This run uses the ASAP7 PDK with modified .lib files. The gates' delay, capacitance and power values were changed, so the results differ from those of the original ASAP7. The other PDK files (.lef, .gds, wire RC) are unchanged.

File: config.mk
export PLATFORM = asap7
export DESIGN_NAME = spectrum_analyzer_axil_regs_flat
export DESIGN_NICKNAME = d
export VERILOG_FILES = /design/src/rtl/spectrum_analyzer_axil_regs_pkg.sv /design/src/rtl/spectrum_analyzer_axil_regs_if.sv /design/src/rtl/spectrum_analyzer_axil_regs_wr_hold.sv /design/src/rtl/spectrum_analyzer_axil_regs.sv /design/src/flat_wrapper.sv
export SDC_FILE = /design/constraint.sdc
export NUM_CORES = 1
export LEC_CHECK = 0
export BUFFER_PORTS_ARGS = -buffer_cell BUFx2_ASAP7_75t_R
export CORE_MARGIN = 1.2
export CORE_UTILIZATION = 34
export CORNER = TC
export CTS_CLUSTER_DIAMETER = 5
export CTS_CLUSTER_SIZE = 16
export DETAILED_ROUTE_END_ITERATION = 16
export MAX_ROUTING_LAYER = M5
export PLACE_DENSITY = 0.63
export SKIP_CTS_REPAIR_TIMING = 1
export SYNTH_ARGS = -nofsm -noshare
export SYNTH_HDL_FRONTEND = slang
export SYNTH_SLANG_ARGS = --single-unit
export TC_NLDM_LIB_FILES = /design/modified/asap7sc7p5t_AO_RVT_TT_nldm_211120.lib /design/modified/asap7sc7p5t_INVBUF_RVT_TT_nldm_220122.lib /design/modified/asap7sc7p5t_OA_RVT_TT_nldm_211120.lib /design/modified/asap7sc7p5t_SIMPLE_RVT_TT_nldm_211120.lib /design/modified/asap7sc7p5t_SEQ_RVT_TT_nldm_220123.lib
File: constraint.sdc
# times in ps, capacitances in fF
create_clock -name aclk -period 440 [get_ports aclk]
set_clock_uncertainty 15 [all_clocks]
set_input_delay 22 -clock aclk [delete_from_list [all_inputs] [get_ports aclk]]
set_output_delay 22 -clock aclk [all_outputs]
set_load 2 [all_outputs]
File: src/rtl/spectrum_analyzer_axil_regs_pkg.sv
// Shared definitions for the spectrum analyzer AXI4-Lite register block:
// register offsets, spectrum window base, response codes and read FSM states.
package spectrum_analyzer_pkg;

  localparam logic [31:0] REG_CTRL      = 32'h0000_0000;
  localparam logic [31:0] REG_STATUS    = 32'h0000_0004;
  localparam logic [31:0] REG_FRAME_CNT = 32'h0000_0008;
  localparam logic [31:0] REG_IRQ_EN    = 32'h0000_000C;
  localparam logic [31:0] REG_ID        = 32'h0000_0010;
  localparam logic [31:0] WIN_BASE      = 32'h0000_1000;

  localparam logic [1:0] RESP_OKAY   = 2'b00;
  localparam logic [1:0] RESP_SLVERR = 2'b10;

  localparam logic [31:0] ID_VALUE_DEFAULT = 32'h5341_0001;

  typedef enum logic [2:0] {
    RD_IDLE    = 3'd0,
    RD_REG     = 3'd1,
    RD_RAM     = 3'd2,
    RD_RAMWAIT = 3'd3,
    RD_RESP    = 3'd4
  } rd_state_t;

  // Byte address to word address: the two low bits never select anything.
  function automatic logic [31:0] word_align(input logic [31:0] a);
    return {a[31:2], 2'b00};
  endfunction

endpackage

File: src/rtl/spectrum_analyzer_axil_regs_if.sv
// AXI4-Lite bus bundle between the PS general-purpose master and the
// spectrum analyzer register block.
interface spectrum_analyzer_axil_regs_if #(
  parameter int ADDR_WIDTH = 13
) ();
  logic [ADDR_WIDTH-1:0] awaddr;
  logic                  awvalid;
  logic                  awready;
  logic [31:0]           wdata;
  logic [3:0]            wstrb;
  logic                  wvalid;
  logic                  wready;
  logic [1:0]            bresp;
  logic                  bvalid;
  logic                  bready;
  logic [ADDR_WIDTH-1:0] araddr;
  logic                  arvalid;
  logic                  arready;
  logic [31:0]           rdata;
  logic [1:0]            rresp;
  logic                  rvalid;
  logic                  rready;

  modport master (
    output awaddr, awvalid, input awready,
    output wdata, wstrb, wvalid, input wready,
    input bresp, bvalid, output bready,
    output araddr, arvalid, input arready,
    input rdata, rresp, rvalid, output rready
  );

  modport slave (
    input awaddr, awvalid, output awready,
    input wdata, wstrb, wvalid, output wready,
    output bresp, bvalid, input bready,
    input araddr, arvalid, output arready,
    output rdata, rresp, rvalid, input rready
  );
endinterface

File: src/rtl/spectrum_analyzer_axil_regs_wr_hold.sv
// AW/W holding-register pair. Each channel is accepted on its own; the pair
// is released by the parent's commit strobe once both halves are present.
module axil_wr_hold #(
  parameter int ADDR_WIDTH = 13
) (
  input  logic                  aclk,
  input  logic                  aresetn,
  input  logic [ADDR_WIDTH-1:0] awaddr,
  input  logic                  awvalid,
  output logic                  awready,
  input  logic [31:0]           wdata,
  input  logic [3:0]            wstrb,
  input  logic                  wvalid,
  output logic                  wready,
  input  logic                  commit,
  output logic                  pair_full,
  output logic [ADDR_WIDTH-1:0] awaddr_q,
  output logic [31:0]           wdata_q,
  output logic [3:0]            wstrb_q
);

  logic aw_full;
  logic w_full;
  logic aw_full_next;
  logic w_full_next;

  // Occupancy of each holding register: filled on handshake, emptied on commit.
  always_comb begin
    aw_full_next = aw_full;
    w_full_next  = w_full;
    if (commit) begin
      aw_full_next = 1'b0;
      w_full_next  = 1'b0;
    end else begin
      if (awvalid && awready) begin
        aw_full_next = 1'b1;
      end else begin
        aw_full_next = aw_full;
      end
      if (wvalid && wready) begin
        w_full_next = 1'b1;
      end else begin
        w_full_next = w_full;
      end
    end
  end

  // Occupancy flags and registered readies (readies stay low during reset).
  always_ff @(posedge aclk or negedge aresetn) begin
    if (!aresetn) begin
      aw_full <= 1'b0;
      w_full  <= 1'b0;
      awready <= 1'b0;
      wready  <= 1'b0;
    end else begin
      aw_full <= aw_full_next;
      w_full  <= w_full_next;
      awready <= !aw_full_next;
      wready  <= !w_full_next;
    end
  end

  // Capture address and data/strobe on their respective handshakes.
  always_ff @(posedge aclk or negedge aresetn) begin
    if (!aresetn) begin
      awaddr_q <= '0;
      wdata_q  <= 32'h0000_0000;
      wstrb_q  <= 4'h0;
    end else begin
      if (awvalid && awready) begin
        awaddr_q <= awaddr;
      end
      if (wvalid && wready) begin
        wdata_q <= wdata;
        wstrb_q <= wstrb;
      end
    end
  end

  assign pair_full = aw_full && w_full;

endmodule

File: src/rtl/spectrum_analyzer_axil_regs.sv
// AXI4-Lite register block for the spectrum analyzer: CTRL/STATUS/FRAME_CNT/ID
// registers plus a read-only window onto the magnitude-spectrum RAM.
// Optional feature macro SA_AXIL_IRQ_EN adds the IRQ_EN register and irq port.
module spectrum_analyzer_axil_regs
  import spectrum_analyzer_pkg::*;
#(
  parameter int          ADDR_WIDTH = 13,
  parameter int          BIN_COUNT  = 1024,
  parameter logic [31:0] ID_VALUE   = ID_VALUE_DEFAULT
) (
  input  logic                         aclk,
  input  logic                         aresetn,
  spectrum_analyzer_axil_regs_if.slave s_axi,
  output logic                         ctrl_enable,
  output logic                         ctrl_clear,
  input  logic                         frame_done,
  input  logic                         busy,
  output logic [$clog2(BIN_COUNT)-1:0] ram_raddr,
  output logic                         ram_ren,
  input  logic [31:0]                  ram_rdata
`ifdef SA_AXIL_IRQ_EN
  , output logic                       irq
`endif
);

  localparam int          RAM_AW  = $clog2(BIN_COUNT);
  localparam logic [31:0] WIN_END = WIN_BASE + 32'(4 * BIN_COUNT);

  // ---------------- write path ----------------
  logic [ADDR_WIDTH-1:0] awaddr_q;
  logic [31:0]           wdata_q;
  logic [3:0]            wstrb_q;
  logic                  pair_full;
  logic                  commit;
  logic                  b_valid;
  logic [1:0]            b_resp;
  logic [31:0]           wr_word;
  logic                  wr_ctrl;
  logic                  wr_status;
  logic                  wr_irqen;
  logic                  wr_err;
  logic                  ctrl_wr;
  logic                  w1c;
  logic                  sticky;
  logic [31:0]           frame_cnt;
  logic                  irq_en;
  logic                  unused_bits;

  axil_wr_hold #(.ADDR_WIDTH(ADDR_WIDTH)) u_wr_hold (
    .aclk     (aclk),
    .aresetn  (aresetn),
    .awaddr   (s_axi.awaddr),
    .awvalid  (s_axi.awvalid),
    .awready  (s_axi.awready),
    .wdata    (s_axi.wdata),
    .wstrb    (s_axi.wstrb),
    .wvalid   (s_axi.wvalid),
    .wready   (s_axi.wready),
    .commit   (commit),
    .pair_full(pair_full),
    .awaddr_q (awaddr_q),
    .wdata_q  (wdata_q),
    .wstrb_q  (wstrb_q)
  );

  // A held pair commits only when the previous response has been taken.
  assign commit  = pair_full && !b_valid;
  assign wr_word = word_align(32'(awaddr_q));

  // Write address decode; anything not writable answers SLVERR.
  always_comb begin
    wr_ctrl   = 1'b0;
    wr_status = 1'b0;
    wr_irqen  = 1'b0;
    wr_err    = 1'b1;
    case (wr_word)
      REG_CTRL: begin
        wr_ctrl = 1'b1;
        wr_err  = 1'b0;
      end
      REG_STATUS: begin
        wr_status = 1'b1;
        wr_err    = 1'b0;
      end
`ifdef SA_AXIL_IRQ_EN
      REG_IRQ_EN: begin
        wr_irqen = 1'b1;
        wr_err   = 1'b0;
      end
`endif
      default: wr_err = 1'b1;
    endcase
  end

  assign ctrl_wr = commit && wr_ctrl && wstrb_q[0];
  assign w1c     = commit && wr_status && wstrb_q[0] && wdata_q[0];

  // Only byte 0 of the write data carries register bits.
  assign unused_bits = ^{wdata_q[31:2], wstrb_q[3:1], wr_irqen};

  // Write response: raised the cycle after commit, held until bready.
  always_ff @(posedge aclk or negedge aresetn) begin
    if (!aresetn) begin
      b_valid <= 1'b0;
      b_resp  <= RESP_OKAY;
    end else if (commit) begin
      b_valid <= 1'b1;
      b_resp  <= wr_err ? RESP_SLVERR : RESP_OKAY;
    end else if (b_valid && s_axi.bready) begin
      b_valid <= 1'b0;
    end
  end

  assign s_axi.bvalid = b_valid;
  assign s_axi.bresp  = b_resp;

  // CTRL: enable level and one-cycle clear pulse after the committing write.
  always_ff @(posedge aclk or negedge aresetn) begin
    if (!aresetn) begin
      ctrl_enable <= 1'b0;
      ctrl_clear  <= 1'b0;
    end else begin
      ctrl_clear <= ctrl_wr && wdata_q[1];
      if (ctrl_wr) begin
        ctrl_enable <= wdata_q[0];
      end
    end
  end

  // Sticky done flag and frame counter; clear beats frame_done, which beats W1C.
  always_ff @(posedge aclk or negedge aresetn) begin
    if (!aresetn) begin
      sticky    <= 1'b0;
      frame_cnt <= 32'h0000_0000;
    end else if (ctrl_clear) begin
      sticky    <= 1'b0;
      frame_cnt <= 32'h0000_0000;
    end else begin
      if (frame_done) begin
        sticky    <= 1'b1;
        frame_cnt <= frame_cnt + 32'd1;
      end else if (w1c) begin
        sticky <= 1'b0;
      end
    end
  end

`ifdef SA_AXIL_IRQ_EN
  // Interrupt enable register and registered level interrupt.
  always_ff @(posedge aclk or negedge aresetn) begin
    if (!aresetn) begin
      irq_en <= 1'b0;
      irq    <= 1'b0;
    end else begin
      if (commit && wr_irqen && wstrb_q[0]) begin
        irq_en <= wdata_q[0];
      end
      irq <= sticky && irq_en;
    end
  end
`else
  assign irq_en = 1'b0;
`endif

  // ---------------- read path ----------------
  rd_state_t             state;
  rd_state_t             state_next;
  logic                  ar_ready;
  logic                  ar_hs;
  logic [ADDR_WIDTH-1:0] raddr_q;
  logic [31:0]           rd_word;
  logic [31:0]           rd_mux;
  logic                  rd_err;
  logic [31:0]           r_data;
  logic [1:0]            r_resp;
  logic                  r_valid;

  // True when a byte address falls inside the spectrum window.
  function automatic logic in_window(input logic [ADDR_WIDTH-1:0] a);
    logic [31:0] w;
    w = 32'(a);
    return (w >= WIN_BASE) && (w < WIN_END);
  endfunction

  assign ar_hs = s_axi.arvalid && ar_ready && (state == RD_IDLE);

  // Read FSM next-state: register reads take REG, window reads go via RAM.
  always_comb begin
    state_next = state;
    case (state)
      RD_IDLE: begin
        if (ar_hs) begin
          state_next = in_window(s_axi.araddr) ? RD_RAM : RD_REG;
        end else begin
          state_next = RD_IDLE;
        end
      end
      RD_REG:     state_next = RD_RESP;
      RD_RAM:     state_next = RD_RAMWAIT;
      RD_RAMWAIT: state_next = RD_RESP;
      RD_RESP: begin
        if (s_axi.rready) begin
          state_next = RD_IDLE;
        end else begin
          state_next = RD_RESP;
        end
      end
      default: state_next = RD_IDLE;
    endcase
  end

  // Read FSM state register.
  always_ff @(posedge aclk or negedge aresetn) begin
    if (!aresetn) begin
      state <= RD_IDLE;
    end else begin
      state <= state_next;
    end
  end

  assign rd_word = word_align(32'(raddr_q));

  // Register read mux; unmapped addresses read zero with SLVERR.
  always_comb begin
    rd_mux = 32'h0000_0000;
    rd_err = 1'b0;
    case (rd_word)
      REG_CTRL:      rd_mux = {31'd0, ctrl_enable};
      REG_STATUS:    rd_mux = {30'd0, busy, sticky};
      REG_FRAME_CNT: rd_mux = frame_cnt;
`ifdef SA_AXIL_IRQ_EN
      REG_IRQ_EN:    rd_mux = {31'd0, irq_en};
`endif
      REG_ID:        rd_mux = ID_VALUE;
      default: begin
        rd_mux = 32'h0000_0000;
        rd_err = 1'b1;
      end
    endcase
  end

  // Registered read-side outputs: readies, RAM port and the R channel.
  always_ff @(posedge aclk or negedge aresetn) begin
    if (!aresetn) begin
      ar_ready  <= 1'b0;
      ram_ren   <= 1'b0;
      ram_raddr <= '0;
      raddr_q   <= '0;
      r_valid   <= 1'b0;
      r_data    <= 32'h0000_0000;
      r_resp    <= RESP_OKAY;
    end else begin
      ar_ready <= (state_next == RD_IDLE);
      ram_ren  <= (state_next == RD_RAM);
      r_valid  <= (state_next == RD_RESP);
      if (ar_hs) begin
        raddr_q   <= s_axi.araddr;
        ram_raddr <= s_axi.araddr[RAM_AW+1:2];
      end
      if (state == RD_REG) begin
        r_data <= rd_mux;
        r_resp <= rd_err ? RESP_SLVERR : RESP_OKAY;
      end else if (state == RD_RAMWAIT) begin
        r_data <= ram_rdata;
        r_resp <= RESP_OKAY;
      end
    end
  end

  assign s_axi.arready = ar_ready;
  assign s_axi.rvalid  = r_valid;
  assign s_axi.rdata   = r_data;
  assign s_axi.rresp   = r_resp;

endmodule

File: src/flat_wrapper.sv
// flat-port wrapper written by rule: the top's interface ports become plain ports
module spectrum_analyzer_axil_regs_flat import spectrum_analyzer_pkg::*;
#(
  parameter int          ADDR_WIDTH = 13,
  parameter int          BIN_COUNT  = 1024,
  parameter logic [31:0] ID_VALUE   = ID_VALUE_DEFAULT
)
  (aclk, aresetn, ctrl_enable, ctrl_clear, frame_done, busy, ram_raddr, ram_ren, ram_rdata, s_axi_awaddr, s_axi_awvalid, s_axi_awready, s_axi_wdata, s_axi_wstrb, s_axi_wvalid, s_axi_wready, s_axi_bresp, s_axi_bvalid, s_axi_bready, s_axi_araddr, s_axi_arvalid, s_axi_arready, s_axi_rdata, s_axi_rresp, s_axi_rvalid, s_axi_rready);
  spectrum_analyzer_axil_regs_if #(.ADDR_WIDTH(ADDR_WIDTH)) s_axi_i ();
  input  logic aclk;
  input  logic aresetn;
  output logic ctrl_enable;
  output logic ctrl_clear;
  input  logic frame_done;
  input  logic busy;
  output logic [$clog2(BIN_COUNT)-1:0] ram_raddr;
  output logic ram_ren;
  input  logic [31:0] ram_rdata;
  input wire logic [$bits(s_axi_i.awaddr)-1:0] s_axi_awaddr;
  input wire logic [$bits(s_axi_i.awvalid)-1:0] s_axi_awvalid;
  output wire logic [$bits(s_axi_i.awready)-1:0] s_axi_awready;
  input wire logic [$bits(s_axi_i.wdata)-1:0] s_axi_wdata;
  input wire logic [$bits(s_axi_i.wstrb)-1:0] s_axi_wstrb;
  input wire logic [$bits(s_axi_i.wvalid)-1:0] s_axi_wvalid;
  output wire logic [$bits(s_axi_i.wready)-1:0] s_axi_wready;
  output wire logic [$bits(s_axi_i.bresp)-1:0] s_axi_bresp;
  output wire logic [$bits(s_axi_i.bvalid)-1:0] s_axi_bvalid;
  input wire logic [$bits(s_axi_i.bready)-1:0] s_axi_bready;
  input wire logic [$bits(s_axi_i.araddr)-1:0] s_axi_araddr;
  input wire logic [$bits(s_axi_i.arvalid)-1:0] s_axi_arvalid;
  output wire logic [$bits(s_axi_i.arready)-1:0] s_axi_arready;
  output wire logic [$bits(s_axi_i.rdata)-1:0] s_axi_rdata;
  output wire logic [$bits(s_axi_i.rresp)-1:0] s_axi_rresp;
  output wire logic [$bits(s_axi_i.rvalid)-1:0] s_axi_rvalid;
  input wire logic [$bits(s_axi_i.rready)-1:0] s_axi_rready;
  assign s_axi_i.awaddr = s_axi_awaddr;
  assign s_axi_i.awvalid = s_axi_awvalid;
  assign s_axi_awready = s_axi_i.awready;
  assign s_axi_i.wdata = s_axi_wdata;
  assign s_axi_i.wstrb = s_axi_wstrb;
  assign s_axi_i.wvalid = s_axi_wvalid;
  assign s_axi_wready = s_axi_i.wready;
  assign s_axi_bresp = s_axi_i.bresp;
  assign s_axi_bvalid = s_axi_i.bvalid;
  assign s_axi_i.bready = s_axi_bready;
  assign s_axi_i.araddr = s_axi_araddr;
  assign s_axi_i.arvalid = s_axi_arvalid;
  assign s_axi_arready = s_axi_i.arready;
  assign s_axi_rdata = s_axi_i.rdata;
  assign s_axi_rresp = s_axi_i.rresp;
  assign s_axi_rvalid = s_axi_i.rvalid;
  assign s_axi_i.rready = s_axi_rready;
  spectrum_analyzer_axil_regs #(.ADDR_WIDTH(ADDR_WIDTH), .BIN_COUNT(BIN_COUNT), .ID_VALUE(ID_VALUE)) u_core (.aclk(aclk), .aresetn(aresetn), .s_axi(s_axi_i), .ctrl_enable(ctrl_enable), .ctrl_clear(ctrl_clear), .frame_done(frame_done), .busy(busy), .ram_raddr(ram_raddr), .ram_ren(ram_ren), .ram_rdata(ram_rdata));
endmodule
File: asap7_excerpts/config.mk
# Some lines of asap7/config.mk
# A value set with ?= is a default, which the design's own settings replace.
export DONT_USE_CELLS          = *x1p*_ASAP7* *xp*_ASAP7*
export DONT_USE_CELLS          += SDF* ICG*
export PLACE_DENSITY ?= 0.60
export MIN_ROUTING_LAYER       ?= M2
export MIN_CLK_ROUTING_LAYER   ?= M4
export MAX_ROUTING_LAYER       ?= M7
File: asap7_excerpts/tech.lef
# Some lines of asap7/lef/asap7_tech_1x_201209.lef
LAYER M1
  TYPE ROUTING ;
  DIRECTION VERTICAL ;
  PITCH 0.036 ;
  WIDTH 0.018 ;
END M1
LAYER M2
  TYPE ROUTING ;
  DIRECTION HORIZONTAL ;
  WIDTH 0.018 ;
  PITCH 0.045 0.036 ;
END M2
LAYER M3
  TYPE ROUTING ;
  DIRECTION VERTICAL ;
  PITCH 0.036 ;
  WIDTH 0.018 ;
END M3
LAYER M4
  TYPE ROUTING ;
  DIRECTION HORIZONTAL ;
  PITCH 0.048 ;
  WIDTH 0.024 ;
END M4
LAYER M5
  TYPE ROUTING ;
  DIRECTION VERTICAL ;
  PITCH 0.048 ;
  WIDTH 0.024 ;
END M5
LAYER M6
  TYPE ROUTING ;
  DIRECTION HORIZONTAL ;
  PITCH 0.064 ;
  WIDTH 0.032 ;
END M6
LAYER M7
  TYPE ROUTING ;
  DIRECTION VERTICAL ;
  PITCH 0.064 ;
  WIDTH 0.032 ;
  TYPE ROUTING ;
  DIRECTION VERTICAL ;
END M7
# Some lines of asap7/lef/asap7sc7p5t_28_R_1x_220121a.lef
SITE asap7sc7p5t
  CLASS CORE ;
  SIZE 0.054 BY 0.270 ;
END asap7sc7p5t
File: asap7_excerpts/setRC.tcl
# Some lines of asap7/setRC.tcl
# kohm/um and fF/um, for estimates until the routed wires are extracted.
set_layer_rc -layer M2 -resistance 4.62311E-02 -capacitance 1.84542E-01
set_layer_rc -layer M3 -resistance 3.63251E-02 -capacitance 1.53955E-01
set_layer_rc -layer M4 -resistance 2.03083E-02 -capacitance 1.89434E-01
set_layer_rc -layer M5 -resistance 1.93005E-02 -capacitance 1.71593E-01
set_layer_rc -layer M6 -resistance 1.18619E-02 -capacitance 1.76146E-01
set_layer_rc -layer M7 -resistance 1.25311E-02 -capacitance 1.47030E-01
set_wire_rc -signal -resistance 3.23151E-02 -capacitance 1.73323E-01
set_wire_rc -clock -resistance 5.13971E-02 -capacitance 1.44549E-01
File: asap7_excerpts/modified/cells.lib
/* modified .lib: these are not the original PDK's values */
/* Excerpt of the modified library that the flow read. Cells: for some kinds of gate, the type with
   the most total area after synthesis (run 1). It also covers part of the worst setup path after
   layout (run 1). Delay tables are given for some arcs of that path, cut to the rows and columns
   near its slews and loads. Where several tables fit an arc's edges, the slowest sets its delay;
   tables that set no delay on this path are left out. The other tables are samples, cut to their
   first index points. Units and nominal conditions, the same in each file, are given once. Other
   cells, attributes and tables are omitted. */
/* /design/modified/asap7sc7p5t_AO_RVT_TT_nldm_211120.lib (modified) */
library (asap7sc7p5t_AO_RVT_TT_nldm_211120) {
  delay_model : table_lookup;
  capacitive_load_unit (1,ff);
  leakage_power_unit : "1pW";
  time_unit : "1ps";
  voltage_unit : "1V";
  input_threshold_pct_fall : 50;
  input_threshold_pct_rise : 50;
  nom_voltage : 0.7;
  output_threshold_pct_fall : 50;
  output_threshold_pct_rise : 50;
  slew_lower_threshold_pct_fall : 10;
  slew_lower_threshold_pct_rise : 10;
  slew_upper_threshold_pct_fall : 90;
  slew_upper_threshold_pct_rise : 90;
  lu_table_template (delay_template_7x7_x1) {
    variable_1 : input_net_transition;
    variable_2 : total_output_net_capacitance;
  }
  power_lut_template (power_template_7x7_x1) {
    variable_1 : input_transition_time;
    variable_2 : total_output_net_capacitance;
  }
  cell (AO211x2_ASAP7_75t_R) {
    area : 0.23328;
    pin (Y) {
      direction : output;
      function : "(A1 * A2) + (B) + (C)";
      timing () {
        related_pin : "B";
        timing_sense : positive_unate;
        timing_type : combinational;
        when : "(A1 * !A2 * !C)";
        cell_fall (delay_template_7x7_x1) {
          index_1 ("20, 40, 80");
          index_2 ("5.76, 11.52");
          values ( \
            "38.8361, 49.528", \
            "43.6338, 54.337", \
            "50.3287, 61.2802" \
          );
        }
      }
    }
    pin (A1) {
      direction : input;
      capacitance : 0.768954;
    }
    pin (A2) {
      direction : input;
      capacitance : 0.724531;
    }
    pin (B) {
      direction : input;
      capacitance : 0.697114;
    }
    pin (C) {
      direction : input;
      capacitance : 0.730889;
    }
  }
  cell (AOI221x1_ASAP7_75t_R) {
    area : 0.20412;
    leakage_power () {
      value : 145.946;
    }
    pin (Y) {
      direction : output;
      function : "(!A1 * !B1 * !C) + (!A1 * !B2 * !C) + (!A2 * !B1 * !C) + (!A2 * !B2 * !C)";
      internal_power () {
        related_pin : "C";
        when : "(!A1 * !A2 * !B1 * !B2)";
        rise_power (power_template_7x7_x1) {
          index_1 ("5, 10");
          index_2 ("0.72, 1.44, 2.88");
          values ( \
            "0.131432, 0.133395, 0.133981", \
            "0.128586, 0.129561, 0.130252" \
          );
        }
      }
    }
    pin (A1) {
      direction : input;
      capacitance : 0.749935;
    }
    pin (A2) {
      direction : input;
      capacitance : 0.710143;
    }
    pin (B1) {
      direction : input;
      capacitance : 0.749666;
    }
    pin (B2) {
      direction : input;
      capacitance : 0.714939;
    }
    pin (C) {
      direction : input;
      capacitance : 0.738866;
    }
  }
}
/* /design/modified/asap7sc7p5t_INVBUF_RVT_TT_nldm_220122.lib (modified) */
library (asap7sc7p5t_INVBUF_RVT_TT_nldm_211120) {
  lu_table_template (delay_template_7x7_x1) {
    variable_1 : input_net_transition;
    variable_2 : total_output_net_capacitance;
  }
  power_lut_template (power_template_7x7_x1) {
    variable_1 : input_transition_time;
    variable_2 : total_output_net_capacitance;
  }
  cell (BUFx2_ASAP7_75t_R) {
    area : 0.0729;
    leakage_power () {
      value : 226.467;
    }
    pin (Y) {
      direction : output;
      function : "A";
      timing () {
        related_pin : "A";
        timing_sense : positive_unate;
        timing_type : combinational;
        cell_rise (delay_template_7x7_x1) {
          index_1 ("5, 10");
          index_2 ("1.44, 2.88, 5.76");
          values ( \
            "11.826, 14.1413, 18.3136", \
            "13.0674, 15.3341, 19.5828" \
          );
        }
      }
      internal_power () {
        related_pin : "A";
        rise_power (power_template_7x7_x1) {
          index_1 ("5, 10, 20");
          index_2 ("1.44, 2.88, 5.76");
          values ( \
            "0.106014, 0.111083, 0.115661", \
            "0.10379, 0.108439, 0.113623", \
            "0.0991622, 0.10213, 0.105459" \
          );
        }
      }
    }
    pin (A) {
      direction : input;
      capacitance : 0.395366;
    }
  }
  cell (INVx1_ASAP7_75t_R) {
    area : 0.04374;
    leakage_power () {
      value : 82.3657;
    }
    pin (Y) {
      direction : output;
      function : "!A";
      timing () {
        related_pin : "A";
        timing_sense : negative_unate;
        timing_type : combinational;
        cell_rise (delay_template_7x7_x1) {
          index_1 ("5, 10, 20");
          index_2 ("0.72, 1.44");
          values ( \
            "4.90408, 6.98729", \
            "6.17655, 8.24729", \
            "8.23117, 10.8407" \
          );
        }
      }
    }
    pin (A) {
      direction : input;
      capacitance : 0.607529;
    }
  }
}
/* /design/modified/asap7sc7p5t_OA_RVT_TT_nldm_211120.lib (modified) */
library (asap7sc7p5t_OA_RVT_TT_nldm_211120) {
  lu_table_template (delay_template_7x7_x1) {
    variable_1 : input_net_transition;
    variable_2 : total_output_net_capacitance;
  }
  cell (OA211x2_ASAP7_75t_R) {
    area : 0.11664;
    pin (Y) {
      direction : output;
      function : "(A1 * B * C) + (A2 * B * C)";
      timing () {
        related_pin : "B";
        timing_sense : positive_unate;
        timing_type : combinational;
        when : "(A1 * A2 * C)";
        cell_fall (delay_template_7x7_x1) {
          index_1 ("20, 40");
          index_2 ("1.44, 2.88");
          values ( \
            "27.6937, 30.4697", \
            "32.9322, 35.6715" \
          );
        }
      }
    }
    pin (A1) {
      direction : input;
      capacitance : 0.366069;
    }
    pin (A2) {
      direction : input;
      capacitance : 0.387681;
    }
    pin (B) {
      direction : input;
      capacitance : 0.295359;
    }
    pin (C) {
      direction : input;
      capacitance : 0.303341;
    }
  }
  cell (OAI21x1_ASAP7_75t_R) {
    area : 0.11664;
    leakage_power () {
      value : 252.153;
    }
    pin (Y) {
      direction : output;
      function : "(!A1 * !A2) + (!B)";
    }
    pin (A1) {
      direction : input;
      capacitance : 0.8343;
    }
    pin (A2) {
      direction : input;
      capacitance : 0.714373;
    }
    pin (B) {
      direction : input;
      capacitance : 0.938018;
    }
  }
}
/* /design/modified/asap7sc7p5t_SIMPLE_RVT_TT_nldm_211120.lib (modified) */
library (asap7sc7p5t_SIMPLE_RVT_TT_nldm_211120) {
  lu_table_template (delay_template_7x7_x1) {
    variable_1 : input_net_transition;
    variable_2 : total_output_net_capacitance;
  }
  cell (AND2x2_ASAP7_75t_R) {
    area : 0.08748;
    leakage_power () {
      value : 206.705;
    }
    pin (Y) {
      direction : output;
      function : "(A * B)";
      timing () {
        related_pin : "A";
        timing_sense : positive_unate;
        timing_type : combinational;
        cell_rise (delay_template_7x7_x1) {
          index_1 ("5, 10, 20");
          index_2 ("1.44, 2.88");
          values ( \
            "22.1724, 26.261", \
            "23.5545, 27.6308", \
            "26.1887, 30.2579" \
          );
        }
      }
    }
    pin (A) {
      direction : input;
      capacitance : 0.41566;
    }
    pin (B) {
      direction : input;
      capacitance : 0.452637;
    }
  }
  cell (NAND2x1_ASAP7_75t_R) {
    area : 0.08748;
    leakage_power () {
      value : 190.682;
    }
    pin (Y) {
      direction : output;
      function : "(!A) + (!B)";
      timing () {
        related_pin : "A";
        timing_sense : negative_unate;
        timing_type : combinational;
        cell_rise (delay_template_7x7_x1) {
          index_1 ("5, 10");
          index_2 ("0.72, 1.44");
          values ( \
            "9.23562, 11.8738", \
            "10.7623, 13.4871" \
          );
        }
      }
    }
    pin (A) {
      direction : input;
      capacitance : 0.92087;
    }
    pin (B) {
      direction : input;
      capacitance : 0.921008;
    }
  }
  cell (NOR2x1_ASAP7_75t_R) {
    area : 0.08748;
    leakage_power () {
      value : 86.9866;
    }
    pin (Y) {
      direction : output;
      function : "(!A * !B)";
      timing () {
        related_pin : "A";
        timing_sense : negative_unate;
        timing_type : combinational;
        cell_rise (delay_template_7x7_x1) {
          index_1 ("5, 10");
          index_2 ("0.72, 1.44, 2.88");
          values ( \
            "10.9205, 14.2217, 20.7252", \
            "12.6897, 16.017, 22.5543" \
          );
        }
      }
    }
    pin (A) {
      direction : input;
      capacitance : 0.911238;
    }
    pin (B) {
      direction : input;
      capacitance : 0.925634;
    }
  }
  cell (OR3x1_ASAP7_75t_R) {
    area : 0.08748;
    pin (Y) {
      direction : output;
      function : "(A) + (B) + (C)";
      timing () {
        related_pin : "C";
        timing_sense : positive_unate;
        timing_type : combinational;
        cell_fall (delay_template_7x7_x1) {
          index_1 ("20, 40, 80");
          index_2 ("1.44, 2.88, 5.76");
          values ( \
            "46.2232, 54.1043, 67.7979", \
            "51.1752, 59.1108, 72.7659", \
            "58.4034, 66.6145, 80.5069" \
          );
        }
      }
    }
    pin (A) {
      direction : input;
      capacitance : 0.496868;
    }
    pin (B) {
      direction : input;
      capacitance : 0.464572;
    }
    pin (C) {
      direction : input;
      capacitance : 0.464812;
    }
  }
  cell (OR4x1_ASAP7_75t_R) {
    area : 0.10206;
    leakage_power () {
      value : 113.698;
    }
    pin (Y) {
      direction : output;
      function : "(A) + (B) + (C) + (D)";
    }
    pin (A) {
      direction : input;
      capacitance : 0.500787;
    }
    pin (B) {
      direction : input;
      capacitance : 0.463558;
    }
    pin (C) {
      direction : input;
      capacitance : 0.460133;
    }
    pin (D) {
      direction : input;
      capacitance : 0.476475;
    }
  }
  cell (TIEHIx1_ASAP7_75t_R) {
    area : 0.04374;
    leakage_power () {
      value : 0.911906;
    }
    pin (H) {
      direction : output;
      function : "1";
    }
  }
  cell (XNOR2x2_ASAP7_75t_R) {
    area : 0.16038;
    leakage_power () {
      value : 491.997;
    }
    pin (Y) {
      direction : output;
      function : "(A * B) + (!A * !B)";
      timing () {
        related_pin : "A";
        timing_sense : positive_unate;
        timing_type : combinational;
        when : "B";
        cell_rise (delay_template_7x7_x1) {
          index_1 ("5, 10");
          index_2 ("1.44, 2.88, 5.76");
          values ( \
            "15.4174, 18.0193, 22.4877", \
            "16.2303, 18.8319, 23.3011" \
          );
        }
      }
    }
    pin (A) {
      direction : input;
      capacitance : 0.671132;
    }
    pin (B) {
      direction : input;
      capacitance : 0.64884;
    }
  }
}
/* /design/modified/asap7sc7p5t_SEQ_RVT_TT_nldm_220123.lib (modified) */
library (asap7sc7p5t_SEQ_RVT_TT_nldm_220123) {
  lu_table_template (delay_template_7x7) {
    variable_1 : input_net_transition;
    variable_2 : total_output_net_capacitance;
  }
  power_lut_template (passive_power_template_7x1) {
    variable_1 : input_transition_time;
  }
  cell (DFFASRHQNx1_ASAP7_75t_R) {
    area : 0.37908;
    leakage_power () {
      value : 487.658;
    }
    pin (QN) {
      direction : output;
      function : "IQN";
      timing () {
        related_pin : "CLK";
        timing_sense : non_unate;
        timing_type : rising_edge;
        cell_fall (delay_template_7x7) {
          index_1 ("10, 20, 40");
          index_2 ("1.44, 2.88, 5.76");
          values ( \
            "43.6963, 50.3301, 60.1334", \
            "46.1483, 52.7835, 62.5885", \
            "50.2838, 56.9209, 66.7289" \
          );
        }
      }
    }
    pin (CLK) {
      direction : input;
      capacitance : 0.421238;
      internal_power () {
        when : "(!D * !RESETN * !SETN * !QN)";
        rise_power (passive_power_template_7x1) {
          index_1 ("5, 10");
          values ( \
            "0.213611, 0.211286" \
          );
        }
      }
    }
    pin (D) {
      direction : input;
      capacitance : 0.511128;
    }
    pin (RESETN) {
      direction : input;
      capacitance : 0.673209;
    }
    pin (SETN) {
      direction : input;
      capacitance : 0.9823;
    }
    ff (IQN,IQNN) {
      clear : "!SETN";
      clocked_on : "CLK";
      next_state : "!D";
      preset : "!RESETN";
    }
  }
}
The following results are with the modified .lib, not the original.
Yosys cells after proc, flatten, opt, wreduce, memory -nomap -nowiden
Cells that the tools add are included.

Add/sub/neg operators: 1. $lt $le $gt $ge: 1. Equal/unequal tests: 10. Multiplexer cells: 24. Reductions and logical operators: 27.

Operators with widths (count): 32-bit 2-to-1 mux (4); 32-bit one-hot mux with 4 select lines (1); 32-bit logical NOT (2); 32-bit by 1-bit adder with 32-bit output (second input constant) (1); 11-bit by 1-bit equality test with 1-bit output (second input constant) (2); 13-bit greater-or-equal comparator (second input constant) (1); 1-bit logical AND (13); 3-bit one-hot mux with 4 select lines (1); 11-bit by 2-bit equality test with 1-bit output (second input constant) (1); 11-bit by 3-bit equality test with 1-bit output (second input constant) (1); 1-bit 2-to-1 mux (11); 2-bit 2-to-1 mux (5); 3-bit by 2-bit equality test with 1-bit output (second input constant) (3); 3-bit equality test (second input constant) (2); 3-bit logical NOT (2); 3-bit 2-to-1 mux (2); 2-bit nonzero test (3); 2-bit OR reduction (2); 4-bit OR reduction (1); 3-bit by 1-bit equality test with 1-bit output (second input constant) (1); 1-bit logical NOT (3); 3-bit nonzero test (1).

Flip-flop bits (word level): 121. Bits of input ports: 103. Output and inout bits: 54.

Depth between registers and ports, before layout
Gate-level depths: netlist (run 1).

Depth after elaboration: 8. Gate-level depth with buffers: 8.

Hierarchy
A second synthesis (run 1) with hierarchy kept.

Cells, all modules: 721. Area, all modules: 104.728 um^2.

By module, submodules not included: spectrum_analyzer_axil_regs (instances 1, cells each 494, area an instance 70.232 um^2, sequential area each 32.601 um^2); axil_wr_hold (instances 1, cells each 227, area an instance 34.496 um^2, sequential area each 20.091 um^2).

Worst setup path after synthesis (run 1)
No wires, ideal clock.

Kind: register to register. Start: register u_core.frame_cnt[2]. End: register u_core.frame_cnt[23]. Library setup time: 5.2 ps. Arrival: 300.4 ps. Required time: 419.8 ps. Path slack: 119.4 ps. Cell stages (with the launch flop): 7. Clock period less this slack: 320.6 ps. Path through: DFFASRHQNx1 -> OR4x1 -> AO211x2 -> OR3x1 -> OR5x1 -> OA211x2 -> BUFx3.

Cells in the longest elaborated chain, start to end: 3.

RTL lines: from (decl) (RTL line spectrum_analyzer_axil_regs.sv:45) `logic [31:0] frame_cnt;`; from (signal assigned) (RTL line spectrum_analyzer_axil_regs.sv:141) `frame_cnt <= frame_cnt + 32'd1;`; 32-bit by 1-bit adder with 32-bit output (RTL line spectrum_analyzer_axil_regs.sv:141); 32-bit 2-to-1 mux (RTL line spectrum_analyzer_axil_regs.sv:139) `if (frame_done) begin`; 32-bit 2-to-1 mux (RTL line spectrum_analyzer_axil_regs.sv:135) `end else if (ctrl_clear) begin`.

No other way between the ends. The select of a mux whose other input is x is not followed. A chain may end at the register's enable or synchronous reset.

Final worst setup path (run 1)
Start: register u_core.frame_cnt[0]. End: register u_core.frame_cnt[23].

Same word-level chain as after synthesis.

The excerpt's cells in the synthesized netlist (run 1)
Cells by type: DFFASRHQNx1 (count 104, area 39.424 um^2); BUFx2 (count 59, area 4.301 um^2); AOI221x1 (count 21, area 4.287 um^2); INVx1 (count 78, area 3.412 um^2); AND2x2 (count 36, area 3.149 um^2); NOR2x1 (count 27, area 2.362 um^2); OAI21x1 (count 19, area 2.216 um^2); NAND2x1 (count 19, area 1.662 um^2); OA211x2 (count 13, area 1.516 um^2); OR4x1 (count 14, area 1.429 um^2); XNOR2x2 (count 8, area 1.283 um^2); OR3x1 (count 14, area 1.225 um^2); AO211x2 (count 2, area 0.467 um^2); TIEHIx1 (count 1, area 0.044 um^2); other types (15) (count 128, area 13.078 um^2); all cells (count 543, area 79.855 um^2).

Slew, load and delay along the final worst setup path (run 1)
Extracted parasitics: loads include the wires, and delays are computed at the effective capacitance, not at the whole load.

Kind: register to register. Clock arrival at the launching flip-flop: 41.0 ps.

Arc by arc: DFFASRHQNx1 (pins CLK -> QN, transitions rise -> fall, wire delay to the input 0.0 ps, input transition 17.6 ps, fanout 5, output load 4.21 fF, cell delay 56.6 ps); OR4x1 (pins A -> Y, transitions fall -> fall, wire delay to the input 0.2 ps, input transition 35.5 ps, fanout 4, output load 3.33 fF, cell delay 68.6 ps); AO211x2 (pins B -> Y, transitions fall -> fall, wire delay to the input 0.4 ps, input transition 43.7 ps, fanout 13, output load 8.36 fF, cell delay 48.4 ps); OR3x1 (pins C -> Y, transitions fall -> fall, wire delay to the input 1.0 ps, input transition 38.6 ps, fanout 3, output load 2.39 fF, cell delay 56.0 ps); OR5x1 (pins E -> Y, transitions fall -> fall, wire delay to the input 0.2 ps, input transition 32.6 ps, fanout 2, output load 1.38 fF, cell delay 72.6 ps); OA211x2 (pins B -> Y, transitions fall -> fall, wire delay to the input 0.1 ps, input transition 28.3 ps, fanout 1, output load 0.63 fF, cell delay 28.3 ps).

Arrival: 373.4 ps. Required time: 463.6 ps. Path slack: 90.2 ps.

The following results are with the modified .lib, not the original.
==> results of run 1 <==
-- cell type report --
class / count / area (sq um)
sequential: 104 / 39.42
clock buffer: 12 / 1.356
tie: 106 / 4.636
fill: 1196 / 129.3
tap: 112 / 3.266
clock inverter: 3 / 0.1895
multi-input combinational: 299 / 32.54
inverter: 78 / 3.412
timing repair buffer: 230 / 16.91
-- Yosys cell counts --
cell	count
OA211x2_ASAP7_75t_R	13
OAI21x1_ASAP7_75t_R	19
NAND2x1_ASAP7_75t_R	19
OR2x2_ASAP7_75t_R	9
TIELOx1_ASAP7_75t_R	1
BUFx2_ASAP7_75t_R	59
AND4x1_ASAP7_75t_R	9
AND3x1_ASAP7_75t_R	17
XNOR2x2_ASAP7_75t_R	8
AO211x2_ASAP7_75t_R	2
BUFx3_ASAP7_75t_R	1
AND2x2_ASAP7_75t_R	36
OA21x2_ASAP7_75t_R	17
AO21x1_ASAP7_75t_R	29
DFFASRHQNx1_ASAP7_75t_R	104
OR5x1_ASAP7_75t_R	5
NAND3x1_ASAP7_75t_R	1
AOI221x1_ASAP7_75t_R	21
OR4x1_ASAP7_75t_R	14
AOI211x1_ASAP7_75t_R	1
AND5x1_ASAP7_75t_R	2
INVx1_ASAP7_75t_R	78
AO32x1_ASAP7_75t_R	2
NOR2x1_ASAP7_75t_R	27
AO22x1_ASAP7_75t_R	6
OR3x1_ASAP7_75t_R	14
TIEHIx1_ASAP7_75t_R	1
XOR2x2_ASAP7_75t_R	1
AOI21x1_ASAP7_75t_R	27
-- critical path, cell delays in order, from the launching register on --
cell and delay, ps:
DFFASRHQNx1_ASAP7_75t_R 57, OR4x1_ASAP7_75t_R 69, AO211x2_ASAP7_75t_R 48, OR3x1_ASAP7_75t_R 56
OR5x1_ASAP7_75t_R 73, OA211x2_ASAP7_75t_R 28
-- flip-flops by register name, summed over array words and instances (netlist names), 2 cells and up --
register                   count
u_core.frame_cnt              32
u_core.s_axi.rdata            32
u_core.raddr_q                11
u_core.u_wr_hold.wdata_q       2
u_core.u_wr_hold.awaddr_q     11
u_core.state                   2
-- routing by layer --
| layer | wire length [um] | up-vias | GRT usage |
|---|---|---|---|
| M5 | 51 | 0 | 0.02147 |
| M2 | 699 | 3145 | 0.1488 |
| M1 | - | 2259 | - |
| M6 | 0 | 0 | - |
| M4 | 120 | 63 | 0.02098 |
| M7 | 0 | - | - |
| M3 | 795 | 263 | 0.1164 |
-- final timing paths --
path                                              startpoint                                  endpoint  slack, ps  cells after the start
max in group asynchronous                            aresetn        u_core.s_axi.rdata[11]$_DFFE_PN0P_        342                      6
hold / removal                               s_axi_awaddr[5]  u_core.u_wr_hold.awaddr_q[5]$_DFFE_PN0P_          5                      4
setup / recovery             u_core.frame_cnt[0]$_DFFE_PN0P_          u_core.frame_cnt[23]$_DFFE_PN0P_         90                      5
setup reg to reg             u_core.frame_cnt[0]$_DFFE_PN0P_          u_core.frame_cnt[23]$_DFFE_PN0P_         90                      5
min in group asynchronous                            aresetn                  u_core.ram_ren$_DFF_PN0_          9                      6
hold reg to reg            u_core.s_axi.rdata[3]$_DFFE_PN0P_         u_core.s_axi.rdata[3]$_DFFE_PN0P_         28                      1
-- power groups by stage --
stage / clock, mW / combinational (mW) / sequential [mW]
floorplan: 0 / 0.314 / 0.378
global placement: 0 / 0.380 / 0.394
detailed placement: 0 / 0.383 / 0.395
CTS: 0.122 / 0.383 / 0.390
global route: 0.132 / 0.422 / 0.397
finish: 0.119 / 0.389 / 0.389
-- cell families (layout without fill, tap and decap cells) --
logic type	count (synthesis)	count (layout)	synth area share
other cells	2	106	0.001095
compound gates	137	137	0.2142
buf+inv	138	323	0.09768
flops	104	104	0.4937
simple gates	153	153	0.1753
xor+xnor	9	9	0.01808
==> out/qor.txt, run 1 <==
Status = complete, no violations
Area enclosed by the die boundary = 314.2 sq um
Via-to-Cell Ratio = 6.070
Startpoint kind of the worst setup timing path = flip-flop
DRC viols = 0
Slew headroom = 0.5177
Setup tns final = 0 ps
Max Clk Rate = 2859 MHz
Post-synthesis register bit count = 104
Placed Cells = 822
Number of standard cells after synthesis = 543
IR drop worst, VDD = 2.281 mV
Internal power of the cells = 0.5125 mW
Max_cap viols = 0
First-pass GRT wire length = 2551 um
Buffer type at the clock tree root = BUFx4_ASAP7_75t_R
RSZ-0062 raised after global routing = no
Final worst path period need = 349.8 ps
Antenna fix cells = 0
Most used cells in the layout excluding fill and tap cells = 224 x BUFx2_ASAP7_75t_R, 104 x DFFASRHQNx1_ASAP7_75t_R, 104 x TIEHIx1_ASAP7_75t_R, 78 x INVx1_ASAP7_75t_R, 36 x AND2x2_ASAP7_75t_R
Arrival time reported for the critical path endpoint = 373 ps
Post-Synthesis Cell Area = 79.86 sq um
Clk pwr share = 0.133
Area contributors post-synth = DFFASRHQNx1_ASAP7_75t_R 49%, BUFx2_ASAP7_75t_R 5.4%, AOI221x1_ASAP7_75t_R 5.4%
Number of warnings issued by yosys = 1
Total Power = 0.8973 mW
Starting density of the core = 0.3456
Proportion of layout cells with a drive suffix above 1 = 0.3978
Per-cell routed wire length = 1.766 um
Largest fanout of any net on the critical path = 13
Post-synthesis average cell area = 0.1471 sq um
Number of nets in the layout = 931
Number of max-slew violations in the final report = 0
Congestion Overflow GR = 0
H-tree depth = 3
Crit share post-route = 0.7951
Worst slew pin tran = 154.3 ps
Sinks on the clock net = 104
RePlAce Congestion = 0.5606
Fin Hold WS = 4.580 ps
Static leakage power = 107.3 nW
Clock buffer count from CTS = 9
Worst-case clock buffer depth = 2
Clock latency at the later pin of the worst-skew pair = 43 ps
Number of different library cells in the post-synthesis netlist = 29
Reg power frac = 0.434
Number of optimization iterations in the first detailed-route pass = 4
Half-perimeter wire length after placement = 1187 um
Proportion of synthesized chip area in sequential cells = 0.4937
Die boundary height = 17.73 um
Final Util = 0.4403
Most common cell after layout, fill and taps aside = BUFx2_ASAP7_75t_R
Clock tree from TritonCTS = done
Clock transition at path regs = 20 ps
Non-Filler Instances = 944
Worst Hold Class = in -> reg
Number of design-rule violations left by the first detailed-router iteration = 98
Routed wire length = 1667 um
Required time of the worst setup path = 464 ps
Dominant cell type by area after synthesis = DFFASRHQNx1_ASAP7_75t_R
Area of the core = 231.1 sq um
Crit path capture type = flip-flop
Detailed-route via count = 5730
Dpl cell area = 92.39 sq um
Total power divided by cell area = 8820 mW/mm^2
Overall fraction of global-route tracks in use = 0.08143
Cell area after layout = 101.7 sq um
ANT nets after route = 0
Area share of the leading cell type in the synthesized netlist = 0.4937
Critical path class = reg -> reg
Number of placement rows = 56
Number of ports placed on the die boundary = 157
Sw Share = 0.4287
Fraction of power consumed by combinational cells = 0.433
Worst-case setup slack after placement = 92.07 ps
Final hold violation count = 0
Number of port buffers = 117
Area Overhead vs Synth = 27.40%
Largest net degree at the start of global routing = 71
Slack of the critical path = 90.17 ps
Number of global-route vias before repair = 4978
Net Switching = 0.3847 mW
Die X = 17.73 um
Endpoints failing setup = 0
Note: power is estimated with default switching activity, not from simulation.
==> inputs of run 2 (changes only) <==
==> constraint.sdc (replaced) <==
# times in ps, capacitances in fF
create_clock -name aclk -period 358 [get_ports aclk]
set_clock_uncertainty 15 [all_clocks]
set_input_delay 17.9 -clock aclk [delete_from_list [all_inputs] [get_ports aclk]]
set_output_delay 17.9 -clock aclk [all_outputs]
set_load 2 [all_outputs]
The following results are with the modified .lib, not the original.
==> run 2 against run 1 <==
Compared with the run above: critical path depth unchanged; highest routed layer unchanged; largest cell class unchanged; wire length up 1.4%; worst hold slack worse by 3.6 ps; via count up 2.0%; critical endpoint unchanged.
==> out/qor.txt, run 2 (same netlist as run 1, synthesis figures left out) <==
Crit path capture type = flip-flop
Buffer type at the clock tree root = BUFx4_ASAP7_75t_R
Arrival time reported for the critical path endpoint = 347 ps
Largest net degree at the start of global routing = 105
Proportion of layout cells with a drive suffix above 1 = 0.4127
Number of max-slew violations in the final report = 0
Flop2flop setup slack = 34 ps
Final worst path period need = 323.7 ps
ANT nets after route = 0
Worst reg2reg startpoint = u_core.frame_cnt[0]$_DFFE_PN0P_
Setup tns final = 0 ps
Startpoint kind of the worst setup timing path = flip-flop
Most used cells in the layout excluding fill and tap cells = 238 x BUFx2_ASAP7_75t_R, 104 x DFFASRHQNx1_ASAP7_75t_R, 104 x TIEHIx1_ASAP7_75t_R, 78 x INVx1_ASAP7_75t_R, 36 x AND2x2_ASAP7_75t_R
Dpl cell area = 92.98 sq um
Per-cell routed wire length = 1.751 um
Crit Reg-Reg Endpoint = u_core.frame_cnt[23]$_DFFE_PN0P_
Cell area after layout = 103.4 sq um
Congestion Overflow GR = 0
Largest fanout of any net on the critical path = 5
First-pass GRT wire length = 2565 um
DRC viols = 0
Total power divided by cell area = 10870 mW/mm^2
Crit share post-route = 0.9041
Clock latency at the later pin of the worst-skew pair = 43 ps
Required time of the worst setup path = 382 ps
Number of placement rows = 56
Antenna fix cells = 0
Sw Share = 0.4274
Filler cells = 1175
Detailed-route via count = 5845
Number of port buffers = 117
Slack of the critical path = 34.32 ps
IR drop worst, VDD = 2.556 mV
RePlAce Congestion = 0.5505
Status = complete, no violations
Last element of the critical path = u_core.frame_cnt[23]$_DFFE_PN0P_
Slew headroom = 0.5543
Cell class contributing the biggest share of worst-path delay = simple AND/OR/NAND/NOR gates
Reg power frac = 0.417
Die boundary height = 17.73 um
Sinks on the clock net = 104
Net Switching = 0.4802 mW
Number of nets in the layout = 951
Half-perimeter wire length after placement = 1176 um
Clk pwr share = 0.133
Most common cell after layout, fill and taps aside = BUFx2_ASAP7_75t_R
Number of global-route vias before repair = 5014
Max Clk Rate = 3089 MHz
Bufs and invs on worst path = 0
Endpoints failing setup = 0
Worst Hold Class = in -> async
Number of cells on the worst reg-to-reg path = 5
Clock transition at path regs = 19 ps
Clock buffer count from CTS = 9
Starting density of the core = 0.3456
Worst slew pin tran = 142.6 ps
Worst-case setup slack after placement = 35.34 ps
Number of ports placed on the die boundary = 157
Highest cell delay on the worst timing path = 72 ps
Die X = 17.73 um
Number of design-rule violations left by the first detailed-router iteration = 111
Worst-case clock buffer depth = 2
Fraction of power consumed by combinational cells = 0.451
Area of the core = 231.1 sq um
H-tree depth = 3
Routed wire length = 1690 um
RSZ-0062 raised after global routing = no
Start point of the critical path = u_core.frame_cnt[0]$_DFFE_PN0P_
Total Power = 1.124 mW
Crit path depth = 5
Max_cap viols = 0
Final hold violation count = 0
Area Overhead vs Synth = 29.49%
Slowest stage cell on the critical path = OR5x1_ASAP7_75t_R
Critical path class = reg -> reg
Clock tree from TritonCTS = done
Overall fraction of global-route tracks in use = 0.08154
Static leakage power = 111.0 nW
Internal power of the cells = 0.6434 mW
Area enclosed by the die boundary = 314.2 sq um
Critical path, cell by cell = OR4x1 -> AO211x2 -> OR3x1 -> OR5x1 -> OA211x2
Number of optimization iterations in the first detailed-route pass = 4
Via-to-Cell Ratio = 6.057
run 2: cell types whose count changed in the layout (fill, tap and decap cells not counted), sizes merged:
cell,delta
BUF,+21
run 2: tightest hold or removal path, cell delays in order:
cell                delay (ps)
BUFx2_ASAP7_75t_R            9
BUFx2_ASAP7_75t_R           10
BUFx2_ASAP7_75t_R           10
BUFx6f_ASAP7_75t_R          28
run 2: layer usage:
layer / routed length [um] / part of all wire / up-vias / GRT usage
M1: - / - / 2300 / -
M2: 713 / 0.42 / 3198 / 0.1495
M3: 811 / 0.48 / 277 / 0.1170
M4: 109 / 0.064 / 70 / 0.01963
M5: 57 / 0.034 / 0 / 0.02160
M6: 0 / 0 / 0 / -
M7: 0 / 0 / - / -
run 2: layout make-up:
class	instances	area, sq um	area share
sequential	104	39.42	0.3813
clock inverter	3	0.1895	0.001833
inverter	78	3.412	0.03300
timing repair buffer	250	18.52	0.1791
tap	112	3.266	0.03158
clock buffer	13	1.414	0.01368
multi-input combinational	299	32.54	0.3147
tie	106	4.636	0.04484
run 2: how the worst min path moves through the flow:
stage / slack (ps) / endpoint / start
global placement: 10 / u_core.s_axi.bvalid$_DFFE_PN0P_ / s_axi_bready
global route: 0.2 / u_core.state[0]$_DFF_PN0_ / s_axi_araddr[12]
finish: 1 / u_core.s_axi.rdata[24]$_DFFE_PN0P_ / aresetn
CTS: -38 / u_core.s_axi.bvalid$_DFFE_PN0P_ / s_axi_bready
floorplan: -13 / u_core.ctrl_clear$_DFF_PN0_ / aresetn
detailed placement: 11 / u_core.s_axi.bvalid$_DFFE_PN0P_ / s_axi_bready
run 2: through the flow:
stage	hold WS [ps]	util	instances
6_report	0.9959	0.4475	965
5_1_grt	0.1988	0.4475	965
4_1_cts	-38.08	0.4093	844
3_5_place_dp	10.68	0.4024	828
3_3_place_gp	10.41	0.4024	828
2_1_floorplan	-12.55	-	647
run 2: power by group through the flow:
stage	Sequential (mW)	Clock, mW	Combinational, mW
after floorplan	0.465	0	0.386
after global placement	0.474	0	0.481
after detailed placement	0.475	0	0.486
after CTS	0.469	0.153	0.486
after global routing	0.478	0.162	0.549
final	0.468	0.149	0.506
==> inputs of run 3 (changes only) <==
--- a/config.mk
+++ b/config.mk
@@ -13,9 +13,11 @@
 export CTS_CLUSTER_SIZE = 16
 export DETAILED_ROUTE_END_ITERATION = 16
 export MAX_ROUTING_LAYER = M5
-export PLACE_DENSITY = 0.63
+export PLACE_DENSITY = 0.61
 export SKIP_CTS_REPAIR_TIMING = 1
 export SYNTH_ARGS = -nofsm -noshare
 export SYNTH_HDL_FRONTEND = slang
+export SYNTH_HIERARCHICAL = 1
+export SYNTH_MINIMUM_KEEP_SIZE = 0
 export SYNTH_SLANG_ARGS = --single-unit
 export TC_NLDM_LIB_FILES = /design/modified/asap7sc7p5t_AO_RVT_TT_nldm_211120.lib /design/modified/asap7sc7p5t_INVBUF_RVT_TT_nldm_220122.lib /design/modified/asap7sc7p5t_OA_RVT_TT_nldm_211120.lib /design/modified/asap7sc7p5t_SIMPLE_RVT_TT_nldm_211120.lib /design/modified/asap7sc7p5t_SEQ_RVT_TT_nldm_220123.lib
The following results are with the modified .lib, not the original.
==> run 3 against run 2 <==
Compared with the run above: clock power barely moved; global-route usage fell by 0.30 points; critical path depth did not move; wire length fell by 2.7%; sequential power fell by 3%; sequential share of layout area rose by 0.80 points.
==> out/qor.txt, run 3 <==
Start point of the critical path = u_core/frame_cnt[18]$_DFFE_PN0P_
Most used cells in the layout excluding fill and tap cells = 201 x BUFx2_ASAP7_75t_R, 104 x DFFASRHQNx1_ASAP7_75t_R, 104 x TIEHIx1_ASAP7_75t_R, 82 x INVx1_ASAP7_75t_R, 40 x OA21x2_ASAP7_75t_R
Final worst path period need = 345.2 ps
Critical path class = reg -> reg
First-pass GRT wire length = 2508 um
Crit share post-route = 0.9643
Endpoints failing setup = 0
Most common cell after layout, fill and taps aside = BUFx2_ASAP7_75t_R
Via-to-Cell Ratio = 6.132
Clock latency at the later pin of the worst-skew pair = 43 ps
Clock tree from TritonCTS = done
DRC viols = 0
Multi-input gate area in the final layout = 32.54 sq um
Half-perimeter wire length after placement = 1164 um
Post-synthesis average cell area = 0.1440 sq um
Fraction of power consumed by combinational cells = 0.477
Post-Synthesis Cell Area = 82.51 sq um
Number of placement rows = 57
Arrival time reported for the critical path endpoint = 361 ps
Filler cells = 1252
Max_cap viols = 0
Clock transition at path regs = 21 ps
Slew headroom = 0.6235
Largest net degree at the start of global routing = 71
Max Clk Rate = 2897 MHz
Overall fraction of global-route tracks in use = 0.07857
Area of the core = 238.5 sq um
Antenna fix cells = 0
Final hold violation count = 0
ANT nets after route = 0
Number of global-route vias before repair = 4957
Net Switching = 0.4775 mW
Worst-case clock buffer depth = 2
Setup tns final = 0 ps
Clk pwr share = 0.130
Die boundary height = 17.98 um
Per-cell routed wire length = 1.748 um
Status = complete, no violations
Die X = 17.98 um
Total power divided by cell area = 11420 mW/mm^2
Sinks on the clock net = 104
Start point of the worst hold path = ram_rdata[30]
Routed wire length = 1645 um
Number of nets in the layout = 925
Crit path capture type = flip-flop
Reg power frac = 0.393
Gr busiest metal = M2
Fin Hold WS = 2.366 ps
RePlAce Congestion = 0.5349
Largest fanout of any net on the critical path = 8
Area enclosed by the die boundary = 323.2 sq um
Clock buffer count from CTS = 9
IR drop worst, VDD = 2.553 mV
H-tree depth = 3
Number of port buffers = 117
Congestion Overflow GR = 0
Worst Hold Class = in -> reg
M2 Usage GRT = 0.1476
Number of ports placed on the die boundary = 157
Static leakage power = 114.3 nW
Sw Share = 0.4128
M4 track utilization from global routing = 0.02085
Area Overhead vs Synth = 22.76%
Number of design-rule violations left by the first detailed-router iteration = 121
Startpoint kind of the worst setup timing path = flip-flop
Detailed-route via count = 5770
Worst reg2reg startpoint = u_core/frame_cnt[18]$_DFFE_PN0P_
Number of optimization iterations in the first detailed-route pass = 4
Proportion of layout cells with a drive suffix above 1 = 0.4281
RSZ-0062 raised after global routing = no
Number of max-slew violations in the final report = 0
Number of warnings issued by yosys = 34
Global Route M3 Usage = 0.1074
Seq. cell area = 39.42 sq um
Internal power of the cells = 0.6790 mW
Worst slew pin tran = 120.5 ps
Required time of the worst setup path = 374 ps
Number of standard cells after synthesis = 573
Starting density of the core = 0.3459
Buffer type at the clock tree root = BUFx4_ASAP7_75t_R
-- run 3: critical path: stages, from the launching register on --
cell                     delay (ps)
DFFASRHQNx1_ASAP7_75t_R          49
OR5x1_ASAP7_75t_R                74
OR4x1_ASAP7_75t_R                78
OR5x1_ASAP7_75t_R                71
XOR2x2_ASAP7_75t_R               26
AND2x4_ASAP7_75t_R               19
-- run 3: layout make-up --
type	count	area share
Multi-Input combinational cell	301	0.3213
Clock buffer	12	0.01252
Inverter	84	0.03685
Tap cell	114	0.03282
Clock inverter	4	0.003311
Timing Repair Buffer	216	0.1582
Tie cell	106	0.04578
Sequential cell	104	0.3892
-- run 3: final timing paths --
| check | endpoint | slack [ps] | cells after the start |
|---|---|---|---|
| setup / recovery | u_core/frame_cnt[29]$_DFFE_PN0P_ | 13 | 5 |
| hold / removal | u_core/s_axi.rdata[30]$_DFFE_PN0P_ | 2 | 4 |
| setup reg to reg | u_core/frame_cnt[29]$_DFFE_PN0P_ | 13 | 5 |
| hold reg to reg | u_core/u_wr_hold/aw_full$_DFF_PN0_ | 33 | 1 |
| max in group asynchronous | u_core/frame_cnt[22]$_DFFE_PN0P_ | 278 | 6 |
| min in group asynchronous | u_core/s_axi.bresp[1]$_DFFE_PN0P_ | 6 | 5 |
-- run 3: per-stage QoR --
step / worst slack, ps / area (sq um) / util / instances / total power, mW
global route: 5.916 / 101.3 / 0.4247 / 941 / 1.222
detailed placement: 16.44 / 93.56 / 0.3923 / 841 / 1.005
global placement: 18.34 / 93.56 / 0.3923 / 841 / 0.9997
finish: 12.78 / 101.3 / 0.4247 / 941 / 1.157
CTS: 14.26 / 95.16 / 0.3990 / 857 / 1.155
floorplan: 28.14 / 87.01 / - / 676 / 0.9510
-- run 3: power groups by stage --
| stage | Sequential [mW] | Clock (mW) | Combinational (mW) |
|---|---|---|---|
| after floorplan | 0.453 | 0 | 0.498 |
| after global placement | 0.460 | 0 | 0.540 |
| after detailed placement | 0.462 | 0 | 0.543 |
| after CTS | 0.455 | 0.155 | 0.544 |
| after global routing | 0.463 | 0.164 | 0.596 |
| final | 0.455 | 0.151 | 0.551 |
-- run 3: layer usage --
layer	vias to the layer above	routed length (um)
M1	2253	-
M2	3189	699
M3	260	765
M4	68	112
M5	0	68
M6	0	0
M7	-	0
